<file path="config.mk">
export PLATFORM = asap7
export DESIGN_NAME = apb_slave
export DESIGN_NICKNAME = d
export VERILOG_FILES = /design/src/rtl/apb_slave.sv
export SDC_FILE = /design/constraint.sdc
export NUM_CORES = 1
export LEC_CHECK = 0
export BUFFER_PORTS_ARGS = -buffer_cell BUFx4_ASAP7_75t_R
export CORE_UTILIZATION = 35
export CORNER = WC
export DETAILED_ROUTE_END_ITERATION = 7
export GPL_ROUTABILITY_DRIVEN = 0
export HOLD_SLACK_MARGIN = 15.0
export PLACE_DENSITY = 0.55
export SLEW_MARGIN = 20
export SYNTH_ARGS = -nofsm -noshare
export SYNTH_HDL_FRONTEND = slang
export SYNTH_SLANG_ARGS = --single-unit
</file>
<file path="constraint.sdc">
# times in ps, capacitances in fF
create_clock -name pclk -period 570 [get_ports pclk]
set_clock_uncertainty 5 [all_clocks]
set_input_delay 28.5 -clock pclk [delete_from_list [all_inputs] [get_ports pclk]]
set_output_delay 28.5 -clock pclk [all_outputs]
set_load 1 [all_outputs]
</file>
<file path="src/rtl/apb_slave.sv">
// APB completer over a byte-wide register file. Latency: pready in the 1+WAIT_CYCLES-th access cycle.
// Backpressure via pready wait states; out-of-range offsets answer pslverr and never touch storage.
module apb_slave #(
   parameter int DEPTH       = 64,
   parameter int WAIT_CYCLES = 1
) (
   input  logic       pclk,
   input  logic       preset,
   input  logic       psel,
   input  logic       penable,
   input  logic       pwrite,
   input  logic [8:0] paddr,
   input  logic [7:0] pwdata,
   output logic [7:0] prdata,
   output logic       pready,
   output logic       pslverr
);

   localparam int         AW      = (DEPTH > 1) ? $clog2(DEPTH) : 1;
   localparam int         MSZ     = 1 << AW;
   localparam logic [8:0] DEPTH_W = 9'(DEPTH);
   localparam logic [3:0] WAIT_W  = 4'(WAIT_CYCLES);

   typedef enum logic {IDLE, ACCESS} state_t;

   state_t      state_q, state_d;
   logic [7:0]  addr_q, addr_d;
   logic        write_q, write_d;
   logic [7:0]  wdata_q, wdata_d;
   logic        err_q, err_d;
   logic [3:0]  wcnt_q, wcnt_d;
   logic [7:0]  prdata_q, prdata_d;
   logic [7:0]  mem_q [MSZ];

   logic        mem_we;
   logic        setup;
   logic        in_range;
   logic [7:0]  rd_val;
   logic        unused_bits;

   // Storage is rounded up to a power of two; entries at or above DEPTH are never written.
   assign in_range    = ({1'b0, paddr[7:0]} < DEPTH_W);
   assign rd_val      = in_range ? mem_q[paddr[AW-1:0]] : 8'h00;
   assign setup       = psel && !penable;
   assign unused_bits = ^{paddr[8], addr_q};

   always_comb begin
      state_d  = state_q;
      addr_d   = addr_q;
      write_d  = write_q;
      wdata_d  = wdata_q;
      err_d    = err_q;
      wcnt_d   = wcnt_q;
      prdata_d = prdata_q;
      mem_we   = 1'b0;

      // A setup phase seen in ACCESS restarts the transfer and drops the old one.
      if (setup) begin
         addr_d  = paddr[7:0];
         write_d = pwrite;
         wdata_d = pwdata;
         err_d   = !in_range;
         wcnt_d  = WAIT_W;
         state_d = ACCESS;
         if (!pwrite) begin
            prdata_d = rd_val;
         end
      end else if (state_q == ACCESS) begin
         if (!psel) begin
            state_d = IDLE;
         end else if (wcnt_q != 4'd0) begin
            wcnt_d = wcnt_q - 4'd1;
         end else begin
            mem_we  = write_q && !err_q;
            state_d = IDLE;
         end
      end
   end

   always_ff @(posedge pclk) begin
      if (!preset) begin
         state_q  <= IDLE;
         addr_q   <= 8'h00;
         write_q  <= 1'b0;
         wdata_q  <= 8'h00;
         err_q    <= 1'b0;
         wcnt_q   <= 4'd0;
         prdata_q <= 8'h00;
         for (int i = 0; i < MSZ; i++) begin
            mem_q[i] <= 8'h00;
         end
      end else begin
         state_q  <= state_d;
         addr_q   <= addr_d;
         write_q  <= write_d;
         wdata_q  <= wdata_d;
         err_q    <= err_d;
         wcnt_q   <= wcnt_d;
         prdata_q <= prdata_d;
         if (mem_we) begin
            mem_q[addr_q[AW-1:0]] <= wdata_q;
         end
      end
   end

   assign prdata  = prdata_q;
   assign pready  = (state_q == ACCESS) && (wcnt_q == 4'd0);
   assign pslverr = pready && err_q;

endmodule

</file>
<file path="asap7_excerpts/config.mk">
# Some lines of asap7/config.mk
# A value set with ?= is a default, which the design's own settings replace.
export DONT_USE_CELLS          = *x1p*_ASAP7* *xp*_ASAP7*
export DONT_USE_CELLS          += SDF* ICG*
export IO_PLACER_H             ?= M4
export IO_PLACER_V             ?= M5
export PLACE_DENSITY ?= 0.60
export MIN_ROUTING_LAYER       ?= M2
export MIN_CLK_ROUTING_LAYER   ?= M4
export MAX_ROUTING_LAYER       ?= M7
</file>
<file path="asap7_excerpts/tech.lef">
# Some lines of asap7/lef/asap7_tech_1x_201209.lef
LAYER M1
  TYPE ROUTING ;
  DIRECTION VERTICAL ;
  PITCH 0.036 ;
  WIDTH 0.018 ;
END M1
LAYER M2
  TYPE ROUTING ;
  DIRECTION HORIZONTAL ;
  WIDTH 0.018 ;
  PITCH 0.045 0.036 ;
END M2
LAYER M3
  TYPE ROUTING ;
  DIRECTION VERTICAL ;
  PITCH 0.036 ;
  WIDTH 0.018 ;
END M3
LAYER M4
  TYPE ROUTING ;
  DIRECTION HORIZONTAL ;
  PITCH 0.048 ;
  WIDTH 0.024 ;
END M4
LAYER M5
  TYPE ROUTING ;
  DIRECTION VERTICAL ;
  PITCH 0.048 ;
  WIDTH 0.024 ;
END M5
LAYER M6
  TYPE ROUTING ;
  DIRECTION HORIZONTAL ;
  PITCH 0.064 ;
  WIDTH 0.032 ;
END M6
LAYER M7
  TYPE ROUTING ;
  DIRECTION VERTICAL ;
  PITCH 0.064 ;
  WIDTH 0.032 ;
  TYPE ROUTING ;
  DIRECTION VERTICAL ;
END M7
# Some lines of asap7/lef/asap7sc7p5t_28_R_1x_220121a.lef
SITE asap7sc7p5t
  CLASS CORE ;
  SIZE 0.054 BY 0.270 ;
END asap7sc7p5t
</file>
<file path="asap7_excerpts/setRC.tcl">
# Some lines of asap7/setRC.tcl
# kohm/um and fF/um, for estimates until the routed wires are extracted.
set_layer_rc -layer M2 -resistance 4.62311E-02 -capacitance 1.84542E-01
set_layer_rc -layer M3 -resistance 3.63251E-02 -capacitance 1.53955E-01
set_layer_rc -layer M4 -resistance 2.03083E-02 -capacitance 1.89434E-01
set_layer_rc -layer M5 -resistance 1.93005E-02 -capacitance 1.71593E-01
set_layer_rc -layer M6 -resistance 1.18619E-02 -capacitance 1.76146E-01
set_layer_rc -layer M7 -resistance 1.25311E-02 -capacitance 1.47030E-01
set_wire_rc -signal -resistance 3.23151E-02 -capacitance 1.73323E-01
set_wire_rc -clock -resistance 5.13971E-02 -capacitance 1.44549E-01
</file>
<file path="asap7_excerpts/cells.lib">
/* Excerpt of the cell library that the flow read, with its values unchanged. Cells: for some kinds
   of gate, the type with the most instances after synthesis (run 1). Some cells of the worst setup
   path after synthesis (run 1) are included. Some of that path's arcs have their delay table, in
   full. Where several tables fit an arc's edges, the slowest sets its delay; tables that set no
   delay on this path are left out. Units and nominal conditions, the same in each file, are given
   once. Other cells, attributes and tables are omitted. */
/* asap7/lib/NLDM/asap7sc7p5t_OA_RVT_SS_nldm_211120.lib.gz */
library (asap7sc7p5t_OA_RVT_SS_nldm_211120) {
  delay_model : table_lookup;
  capacitive_load_unit (1,ff);
  leakage_power_unit : "1pW";
  time_unit : "1ps";
  voltage_unit : "1V";
  nom_temperature : 100;
  nom_voltage : 0.63;
  operating_conditions (PVT_0P63V_100C) {
    process : 1;
    temperature : 100;
    voltage : 0.63;
  }
  lu_table_template (delay_template_7x7_x1) {
    variable_1 : input_net_transition;
    variable_2 : total_output_net_capacitance;
  }
  cell (OAI21x1_ASAP7_75t_R) {
    area : 0.11664;
    leakage_power () {
      value : 1909.21;
    }
    pin (Y) {
      direction : output;
      function : "(!A1 * !A2) + (!B)";
      max_capacitance : 46.08;
      timing () {
        related_pin : "B";
        timing_sense : negative_unate;
        timing_type : combinational;
        when : "(!A1 * A2)";
        cell_fall (delay_template_7x7_x1) {
          index_1 ("5, 10, 20, 40, 80, 160, 320");
          index_2 ("0.72, 1.44, 2.88, 5.76, 11.52, 23.04, 46.08");
          values ( \
            "11.4153, 14.6976, 21.1678, 33.7366, 58.9104, 109.034, 209.31", \
            "12.956, 16.2643, 22.6897, 35.372, 60.4675, 110.628, 210.918", \
            "16.2831, 19.6217, 26.0018, 38.6751, 63.8983, 114.026, 214.193", \
            "21.2404, 25.5968, 32.918, 45.6785, 70.674, 120.624, 220.797", \
            "27.8851, 33.9448, 43.7124, 59.3138, 84.8061, 134.846, 234.697", \
            "37.1255, 45.199, 58.4517, 79.5789, 112.051, 162.29, 262.003", \
            "50.0386, 60.8046, 78.3693, 106.97, 150.131, 216.462, 319.775" \
          );
        }
      }
    }
    pin (A1) {
      direction : input;
      capacitance : 1.02824;
      rise_capacitance : 1.02824;
      fall_capacitance : 1.01848;
    }
    pin (A2) {
      direction : input;
      capacitance : 0.874367;
      rise_capacitance : 0.874367;
      fall_capacitance : 0.872499;
    }
    pin (B) {
      direction : input;
      capacitance : 1.16756;
      rise_capacitance : 1.16664;
      fall_capacitance : 1.16756;
    }
  }
}
/* asap7/lib/NLDM/asap7sc7p5t_SEQ_RVT_SS_nldm_220123.lib */
library (asap7sc7p5t_SEQ_RVT_SS_nldm_220123) {
  lu_table_template (delay_template_7x7) {
    variable_1 : input_net_transition;
    variable_2 : total_output_net_capacitance;
  }
  cell (DFFHQNx1_ASAP7_75t_R) {
    area : 0.2916;
    leakage_power () {
      value : 3148.24;
    }
    pin (QN) {
      direction : output;
      function : "IQN";
      max_capacitance : 46.08;
      timing () {
        related_pin : "CLK";
        timing_sense : non_unate;
        timing_type : rising_edge;
        cell_rise (delay_template_7x7) {
          index_1 ("5, 10, 20, 40, 80, 160, 320");
          index_2 ("0.72, 1.44, 2.88, 5.76, 11.52, 23.04, 46.08");
          values ( \
            "68.8935, 76.5347, 89.0468, 110.158, 148.157, 222.098, 369.315", \
            "70.7005, 78.3365, 90.8545, 111.962, 149.964, 223.905, 371.122", \
            "74.3807, 82.0118, 94.5251, 115.641, 153.635, 227.579, 374.803", \
            "81.1795, 88.81, 101.323, 122.435, 160.434, 234.392, 381.591", \
            "91.51, 99.1698, 111.686, 132.8, 170.79, 244.732, 391.961", \
            "106.218, 113.873, 126.389, 147.51, 185.513, 259.439, 406.666", \
            "126.752, 134.408, 146.944, 168.06, 206.058, 280.033, 427.459" \
          );
        }
      }
    }
    pin (CLK) {
      direction : input;
      capacitance : 0.446638;
      rise_capacitance : 0.446567;
      fall_capacitance : 0.446638;
    }
    pin (D) {
      direction : input;
      capacitance : 0.524726;
      rise_capacitance : 0.524726;
      fall_capacitance : 0.518657;
    }
    ff (IQN,IQNN) {
      clocked_on : "CLK";
      next_state : "!D";
    }
  }
}
/* asap7/lib/NLDM/asap7sc7p5t_SIMPLE_RVT_SS_nldm_211120.lib.gz */
library (asap7sc7p5t_SIMPLE_RVT_SS_nldm_211120) {
  cell (NAND2x1_ASAP7_75t_R) {
    area : 0.08748;
    leakage_power () {
      value : 1019.9;
    }
    pin (Y) {
      direction : output;
      function : "(!A) + (!B)";
      max_capacitance : 46.08;
    }
    pin (A) {
      direction : input;
      capacitance : 0.924899;
      rise_capacitance : 0.924899;
      fall_capacitance : 0.89242;
    }
    pin (B) {
      direction : input;
      capacitance : 0.924444;
      rise_capacitance : 0.924352;
      fall_capacitance : 0.924444;
    }
  }
  cell (OR3x1_ASAP7_75t_R) {
    area : 0.08748;
    leakage_power () {
      value : 1201.74;
    }
    pin (Y) {
      direction : output;
      function : "(A) + (B) + (C)";
      max_capacitance : 46.08;
    }
    pin (A) {
      direction : input;
      capacitance : 0.549179;
      rise_capacitance : 0.549179;
      fall_capacitance : 0.548439;
    }
    pin (B) {
      direction : input;
      capacitance : 0.510903;
      rise_capacitance : 0.504309;
      fall_capacitance : 0.510903;
    }
    pin (C) {
      direction : input;
      capacitance : 0.511424;
      rise_capacitance : 0.50249;
      fall_capacitance : 0.511424;
    }
  }
}
</file>
### After elaboration in Yosys (flattened, before gate mapping)

Memories as Yosys holds them, arrays and structs flattened.
Cells that the tools add are included.
W data, S select, Z words.

| word-level totals | value |
|---|---|
| register bits | 29 |
| memory bits (writable) | 512 |
| bits of input ports | 22 |
| output and inout bits | 10 |
| logic and storage cells | 50 |
| memories | 1 |

Memory list:

| memory | depth | bits a word | rd ports | clocked after Yosys merged registers in | write ports | line | source |
|---|---|---|---|---|---|---|---|
| mem_q | 64 | 8 | 1 | 0 | 64 | 33 | `logic [7:0] mem_q [MSZ];` |

| cells by class | value |
|---|---|
| $add $sub $neg | 1 |
| order comparisons | 1 |
| muxes and demuxes | 20 |
| bitwise logic cells | 2 |
| reduce and logical (&&, ||, !) cells | 17 |

Operator list:

| operator | number |
|---|---|
| $mux W1 | 17 |
| $mux W8 | 2 |
| $lt A8 B7 Y1 const B | 1 |
| $reduce_or A8 Y1 | 1 |
| $mux W6 | 1 |
| $reduce_and A3 Y1 | 2 |
| $reduce_bool A2 Y1 | 3 |
| $logic_and A1 B1 Y1 | 4 |
| $logic_not A4 Y1 | 1 |
| $reduce_bool A4 Y1 | 1 |
| $sub A4 B1 Y4 const B | 1 |
| $logic_not A1 Y1 | 3 |
| $not A1 Y1 | 2 |
| $reduce_and A2 Y1 | 1 |
| $reduce_or A2 Y1 | 1 |

### Depth between registers and ports, before layout

Gate-level depths: netlist (run 1).

| depth | value |
|---|---|
| depth in word-level cells | 11 |
| gate-level depth with buffers | 9 |
| depth with buffers taken out | 6 |

### Least setup slack after synthesis (run 1)

No wires, ideal clock.

| timing path | value |
|---|---|
| path type | register to register |
| from | reg wcnt_q[0] |
| to | mem mem_q[0][0] |
| library setup time | 10.9 ps |
| arrival time | 452.1 ps |
| required time | 554.1 ps |
| setup slack | 102.1 ps |
| cell stages (with the launch flop) | 8 |
| buffers on the path | 1 |
| period minus slack after synthesis | 467.9 ps |
| cells stage by stage | DFFHQNx1 AND3x1 AND3x2 AND5x1 BUFx3 AND2x2 OR3x1 OAI21x1 |

RTL lines:

| what | line | source |
|---|---|---|
| start: declaration | 31 | `logic [3:0] wcnt_q, wcnt_d;` |
| start signal: assignment | 98 | `wcnt_q <= wcnt_d;` |
| end: declaration | 33 |  |

### The excerpt's cells in the synthesized netlist (run 1)

Instances and area:

| cell | number | area (um^2) |
|---|---|---|
| OR3x1 | 558 | 48.814 |
| DFFHQNx1 | 541 | 157.756 |
| OAI21x1 | 524 | 61.119 |
| NAND2x1 | 396 | 34.642 |
| types not in the excerpt (28) | 868 | 76.735 |
| all cells | 2887 | 379.065 |

### Slew, load and delay along the worst setup path after synthesis (run 1)

No wires, ideal clock.

| start of the path | value |
|---|---|
| path type | register to register |
| clock arrival at the launching flip-flop | 0.0 ps |

Arc by arc:

| cell | pins | edges | input transition (ps) | fanout | output load (fF) | arc delay (ps) | output arrival (ps) |
|---|---|---|---|---|---|---|---|
| DFFHQNx1 | CLK -> QN | rise -> rise | 0.0 | 5 | 3.56 | 92.2 | 92.2 |
| AND3x1 | A -> Y | rise -> rise | 67.9 | 3 | 1.98 | 58.4 | 150.6 |
| AND3x2 | C -> Y | rise -> rise | 38.4 | 9 | 4.50 | 61.1 | 211.7 |
| AND5x1 | D -> Y | rise -> rise | 44.2 | 7 | 3.53 | 84.0 | 295.7 |
| BUFx3 | A -> Y | rise -> rise | 64.3 | 10 | 8.37 | 56.1 | 351.8 |
| AND2x2 | B -> Y | rise -> rise | 46.5 | 8 | 4.02 | 50.3 | 402.1 |
| OR3x1 | C -> Y | rise -> rise | 36.8 | 1 | 1.17 | 34.1 | 436.2 |
| OAI21x1 | B -> Y | rise -> fall | 22.3 | 1 | 0.52 | 15.9 | 452.1 |

| end of the path | value |
|---|---|
| arrival time | 452.1 ps |
| required time | 554.1 ps |
| setup slack | 102.1 ps |

==> results of run 1 <==
## metrics by stage
step / instance area (um^2) / std cells / power (uW)
after floorplan: 379 / 2887 / 1050
after global placement: 383 / 3077 / 1090
after detailed placement: 383 / 3077 / 1090
after CTS: 402 / 3205 / 1780
after global routing: 402 / 3205 / 1810
final: 402 / 3205 / 1770
## cells in the mapped netlist, types with 2 or more instances
cell type  instances
AND2x2            94
OR3x1            558
OR4x1             27
AO32x1            15
OA211x2          157
NAND2x1          396
AO221x1            6
AO222x2            4
BUFx3             26
NOR2x1             5
AND4x1            10
AO33x2            48
AO21x1            14
AND3x1            13
OA21x2            25
AND5x1             7
BUFx4f             2
DFFHQNx1         541
INVx1            164
OAI21x1          524
AOI21x1           15
BUFx6f             6
OR2x2             13
BUFx2            209
## flip-flops by register name, summed over array words and instances (netlist names)
register and count:
state_q 1, prdata 8, wdata_q 8, err_q 1, wcnt_q 4, mem_q 512, write_q 1, addr_q 6
## power groups by stage
stage | clock, uW | sequential, uW | combinational (uW)
after CTS | 714 | 898 | 166
after floorplan | 0 | 922 | 133
after global routing | 739 | 897 | 173
after global placement | 0 | 928 | 158
after detailed placement | 0 | 929 | 159
final | 709 | 897 | 167
## final timing paths
kind                   to  slack [ps]  cells after the start
max          mem_q[34][4]          29                      6
min            wdata_q[0]          24                      6
max reg2reg  mem_q[34][4]          29                      6
min reg2reg   mem_q[1][2]          87                      2
## cell usage in the layout (no fill, tap or decap), types with 7 or more instances in the layout
cell | netlist | final
OR3x1 | 558 | 558
AND3x1 | 13 | 13
BUFx6f | 6 | 27
AO32x1 | 15 | 15
AND2x2 | 94 | 94
BUFx2 | 209 | 110
DFFHQNx1 | 541 | 533
AO33x2 | 48 | 48
OR2x2 | 13 | 13
AO21x1 | 14 | 14
BUFx4 | 0 | 29
AOI21x1 | 15 | 15
BUFx5 | 0 | 10
OAI21x1 | 524 | 524
BUFx10 | 0 | 7
INVx1 | 164 | 162
OA21x2 | 25 | 25
DFFHQNx3 | 0 | 8
BUFx16f | 0 | 28
OA211x2 | 157 | 157
AND5x1 | 7 | 7
BUFx3 | 26 | 28
OR4x1 | 27 | 27
AND4x1 | 10 | 10
NAND2x1 | 396 | 396
## logic make-up (layout without fill, tap and decap cells)
| group | after synthesis | after routing | synth area share [%] |
|---|---|---|---|
| XOR/XNOR | 1 | 1 | 0.0423 |
| flip-flops | 541 | 541 | 41.6 |
| AO/OA/AOI/OAI | 812 | 812 | 25.3 |
| AND/OR/NAND/NOR | 1124 | 1124 | 26.1 |
| buffers and inverters | 409 | 424 | 6.89 |
## layer usage
| layer | vias to the layer above | routed length [um] | track usage, % |
|---|---|---|---|
| M1 | 10094 | - | - |
| M2 | 16038 | 4060 | 23.4 |
| M3 | 1569 | 5050 | 20.0 |
| M4 | 126 | 801 | 1.38 |
| M5 | 0 | 178 | 1.27 |
| M6 | 0 | 0 | 0 |
| M7 | - | 0 | 0 |
## cell type report
| cell class | count | area, um^2 | share of cell area, % |
|---|---|---|---|
| Multi-Input combinational cell | 1937 | 195 | 48.6 |
| Timing Repair Buffer | 202 | 18.5 | 4.61 |
| Inverter | 165 | 7.38 | 1.84 |
| Clock inverter | 7 | 0.875 | 0.218 |
| Sequential cell | 541 | 158 | 39.3 |
| Clock buffer | 50 | 13.2 | 3.28 |
| Tap cell | 303 | 8.84 | 2.20 |
## worst max-delay path, delay by kind of cell (launching register included)
| family | cells | cell delay (ps) |
|---|---|---|
| compound gates | 1 | 31 |
| buf+inv | 1 | 56 |
| flops | 1 | 105 |
| simple gates | 4 | 281 |
## repair_timing
action,in CTS,in global routing
hold endpoints to repair,29,0
resized for setup,0,0
hold buffers,71,0
setup buffers,0,0
==> key figures, run 1 <==
Outcome
  • Outcome: completed

Floorplanning
  • Die area: 1220 um^2
  • CORE AREA: 1070 um^2
  • Row count: 121
  • Die Y: 34.9 um
  • Initial Utilization: 35.3%
  • Die width: 34.9 um
  • Ports: 32

Hold path
  • Worst Hold Class: in2reg
  • Hold_sp: pwdata[0]

Worst setup path
  • Crit Path Class: reg2reg
  • Crit end category: flip-flop
  • Worst endpoint required time: 679 ps
  • Crit path cell chain: AND3x1 -> AND3x2 -> AND5x1 -> BUFx3 -> NAND2x1 -> OAI21x1
  • CP max stage delay: 105 ps
  • Crit. Startpoint: wcnt_q[0]
  • Worst r2r src: wcnt_q[0]
  • Slowest cell on crit path: DFFHQNx1
  • CP Max Fanout: 16
  • Crit start category: flip-flop
  • Arr. time, crit path: 650 ps

Layout
  • Number of diodes: 0
  • Final nets: 2900
  • Share of layout cells above drive strength 1: 21.2%
  • Fillers: 4852
  • P&R area growth vs syn: 6.04%
  • Fin util: 37.5%

Timing
  • Max Freq: 1850 MHz
  • Final hold vios: 0
  • Worst Max-Slew Pin Slew: 235 ps
  • Normalized max-slew margin: 26.7%
  • Final setup viols: 0
  • Fin. max-slew vios: 0
  • RSZ-0062 raised after global routing: false
  • Period utilisation layout: 95.0%
  • Setup TNS: 0 ps
  • Final worst path period need: 541 ps
  • Final setup margin: 28.8 ps
  • Final worst hold slack: 24.1 ps

Power
  • Max IR drop VDD: 2.50 mV
  • Combinational Power Share: 9.4%
  • Pwr dens: 4410 nW/um^2
  • Lkg Pwr: 5.32 uW
  • Switch share: 24.5%
  • Clock power frac: 40.0%
  • NetSw: 434 uW
  • Sequential share of power: 50.6%
  • Pint: 1330 uW

Place
  • DP HPWL: 6.67 mm
  • I/O Buffers: 30
  • Pre-CTS WS: 64.9 ps

CTS
  • Clock H-tree levels: 1
  • Clk buf depth: 3
  • Root Driver: BUFx8
  • Reg clk slew, reported paths: 25 ps
  • TritonCTS clock tree: built
  • Clk sink count: 541
  • Skew-Pair Late Insertion Delay: 158 ps
  • Num CTS Buffers: 31

Logic synthesis
  • Synthesized Nets: 2909
  • Synth cell types: 32
  • Synth top area share: 41.6%
  • Synth Warn #: 1
  • Synth area leaders: DFFHQNx1 (42%), OAI21x1 (16%), OR3x1 (13%)
  • Post-synthesis cell count: 2887
  • Synth Area per Inst: 0.131 um^2
  • Asr flop ratio synth: 0%
  • Cell taking the most area after synthesis: DFFHQNx1
  • Register area share after synthesis: 41.6%
  • Post-Syn Area: 379 um^2
  • #FFs+latches synth: 541
  • Top_reg_cell synth: DFFHQNx1

Detailed routing
  • Vias/cell: 8.68
  • DRC: 0
  • DR iter-0 viols: 741
  • Pre-antenna DRT Iters: 4
  • Post-route ant nets: 0
  • Routed Wire Length: 10.1 mm
  • DR vias: 27827
  • Post-DR wirelength/cell: 3.15 um

GRT
  • Total gr overflow: 0
  • GRT Total Usage: 9.54%
  • Largest net degree at the start of global routing: 102
  • First-pass GRT wire length: 14.6 mm
  • Vias in the first global route: 24338

Job
  • Max Cap Violations: 0
(Power assumes the default switching activity.)
==> run 2: changes to the inputs <==
Settings changed: CELL_PAD_IN_SITES_DETAIL_PLACEMENT from default to 1, CELL_PAD_IN_SITES_GLOBAL_PLACEMENT from default to 1, PLACE_DENSITY 0.55 to 0.63.
==> key figures, run 2 (synthesized netlist as in run 1, its figures left out) <==
CTS
  • CTS-repair resized insts: 0 (unchanged)
  • Num CTS Buffers: 34 (was 31)
  • TritonCTS clock tree: built (unchanged)
  • Reg clk slew, reported paths: 25 ps (about the same)
  • Number of buffers inserted by hold repair at cts: 48 (was 71)
  • Clk buf depth: 3 (unchanged)
  • Root Driver: BUFx8 (unchanged)
  • Skew-Pair Late Insertion Delay: 136 ps (was 158 ps)
  • Clk sink count: 541 (unchanged)
  • Clock H-tree levels: 2 (was 1)
  • Post-CTS Setup Bufs: 0 (unchanged)

Floorplanning
  • Die Y: 34.9 um (unchanged)
  • Ports: 32 (unchanged)
  • Initial Utilization: 35.3% (unchanged)
  • Die area: 1220 um^2 (unchanged)
  • CORE AREA: 1070 um^2 (unchanged)
  • Die width: 34.9 um (unchanged)
  • Row count: 121 (unchanged)

Worst setup path
  • Worst r2r src: wcnt_q[0] (unchanged)
  • Worst endpoint required time: 664 ps (was 679 ps)
  • Crit. Startpoint: wcnt_q[0] (unchanged)
  • Crit start category: flip-flop (unchanged)
  • FF-to-FF setup slack: 39 ps (was 29 ps)
  • FF-to-FF End: mem_q[27][7] (was mem_q[34][4])
  • Crit Path Class: reg2reg (unchanged)
  • CP endpoint: mem_q[27][7] (was mem_q[34][4])
  • Crit end category: flip-flop (unchanged)
  • CP Max Fanout: 16 (unchanged)
  • Arr. time, crit path: 625 ps (was 650 ps)
  • Cells on worst reg2reg path: 6 (unchanged)

Layout
  • Most frequent cells in the layout: OR3x1 (558), DFFHQNx1 (533), OAI21x1 (524) (unchanged)
  • P&R area growth vs syn: 6.00% (was 6.04%)
  • Top reg by flops: mem_q (unchanged)
  • Share of layout cells above drive strength 1: 20.9% (was 21.2%)
  • Number of diodes: 0 (unchanged)
  • Commonest non-fill, non-tap cell in the layout: OR3x1 (unchanged)
  • Largest register FFs: 512 (unchanged)
  • Final nets: 2888 (was 2900)
  • Fin util: 37.5% (about the same)

Detailed routing
  • Vias/cell: 8.73 (was 8.68)
  • DR iter-0 viols: 744 (was 741)
  • Post-route ant nets: 0 (unchanged)
  • Pre-antenna DRT Iters: 4 (unchanged)
  • DR vias: 27879 (was 27827)
  • Post-DR wirelength/cell: 3.32 um (was 3.15 um)
  • Routed Wire Length: 10.6 mm (was 10.1 mm)
  • DRC: 0 (unchanged)

GRT
  • Vias in the first global route: 25194 (was 24338)
  • First-pass GRT wire length: 15.5 mm (was 14.6 mm)
  • GRT Total Usage: 10.2% (was 9.54%)
  • Largest net degree at the start of global routing: 106 (was 102)
  • Total gr overflow: 0 (unchanged)

Hold path
  • Worst Hold Class: in2reg (unchanged)

Timing
  • Period utilisation layout: 93.1% (was 95.0%)
  • Final worst path period need: 531 ps (was 541 ps)
  • Final hold vios: 0 (unchanged)
  • RSZ-0062 raised after global routing: false (unchanged)
  • Fin. max-slew vios: 0 (unchanged)
  • Normalized max-slew margin: 17.4% (was 26.7%)
  • Worst Max-Slew Pin Slew: 264 ps (was 235 ps)
  • Max Freq: 1880 MHz (was 1850 MHz)
  • Setup TNS: 0 ps (unchanged)
  • Final setup viols: 0 (unchanged)

Place
  • DP HPWL: 7.14 mm (was 6.67 mm)
  • I/O Buffers: 30 (unchanged)

Power
  • Lkg Pwr: 5.34 uW (was 5.32 uW)
  • Max IR drop VDD: 3.75 mV (was 2.50 mV)
  • Pwr dens: 4430 nW/um^2 (was 4410 nW/um^2)
  • Total Power: 1780 uW (was 1770 uW)

Job
  • Max Cap Violations: 0 (unchanged)

Outcome
  • Outcome: completed (unchanged)
[run 2: changes by cell type in the layout (fill, tap and decap cells not counted), sizes merged]
cell	change
BUF	-14
CKINVDC	-1
INV	+4
[run 2: through the flow]
stage               instance area [um^2]  hold WS [ps]  setup slack [ps]  std cells
global route                         402          15.5              24.6       3194
finish                               402          23.4              39.3       3194
floorplan                            379          77.1               102       2887
CTS                                  401          15.1              47.0       3190
detailed placement                   383          87.2              55.0       3081
global placement                     383          85.8              59.4       3081
[run 2: metal layers]
layer / up-vias / GRT usage [%] / routed length, um
M1: 10071 / - / -
M2: 16350 / 24.8 / 4340
M3: 1337 / 21.7 / 5410
M4: 121 / 1.31 / 696
M5: 0 / 1.16 / 143
M6: 0 / 0 / 0
M7: - / 0 / 0
[run 2: worst max-delay path, stage by stage, from the launching register on]
cell and delay, ps:
DFFHQNx1 105, AND3x1 63, AND3x2 66, AND4x1 50, BUFx2 77, NAND2x1 85, OAI21x1 31
[run 2: how the worst min path moves through the flow]
stage / from / endpoint / slack [ps] / cells past startpoint
floorplan: pwrite / write_q / 77 / 2
global placement: mem_q[54][6] / mem_q[54][6] / 86 / 2
detailed placement: mem_q[54][6] / mem_q[54][6] / 87 / 2
CTS: pwdata[7] / wdata_q[7] / 15 / 5
global route: pwdata[5] / wdata_q[5] / 16 / 5
finish: pwdata[3] / wdata_q[3] / 23 / 5
[run 2: power breakdown]
| group | total [uW] | switching, uW | internal, uW |
|---|---|---|---|
| Combinational | 168 | 107 | 58.3 |
| Clock | 714 | 327 | 386 |
| Sequential | 899 | 8.02 | 889 |
[run 2: layout make-up]
cell class	count	area [um^2]
Clock buffer	51	13.3
Inverter	165	7.39
Timing Repair Buffer	187	18.3
Multi-Input combinational cell	1937	195
Clock inverter	10	0.875
Tap cell	303	8.84
Fill cell	5922	671
Sequential cell	541	158
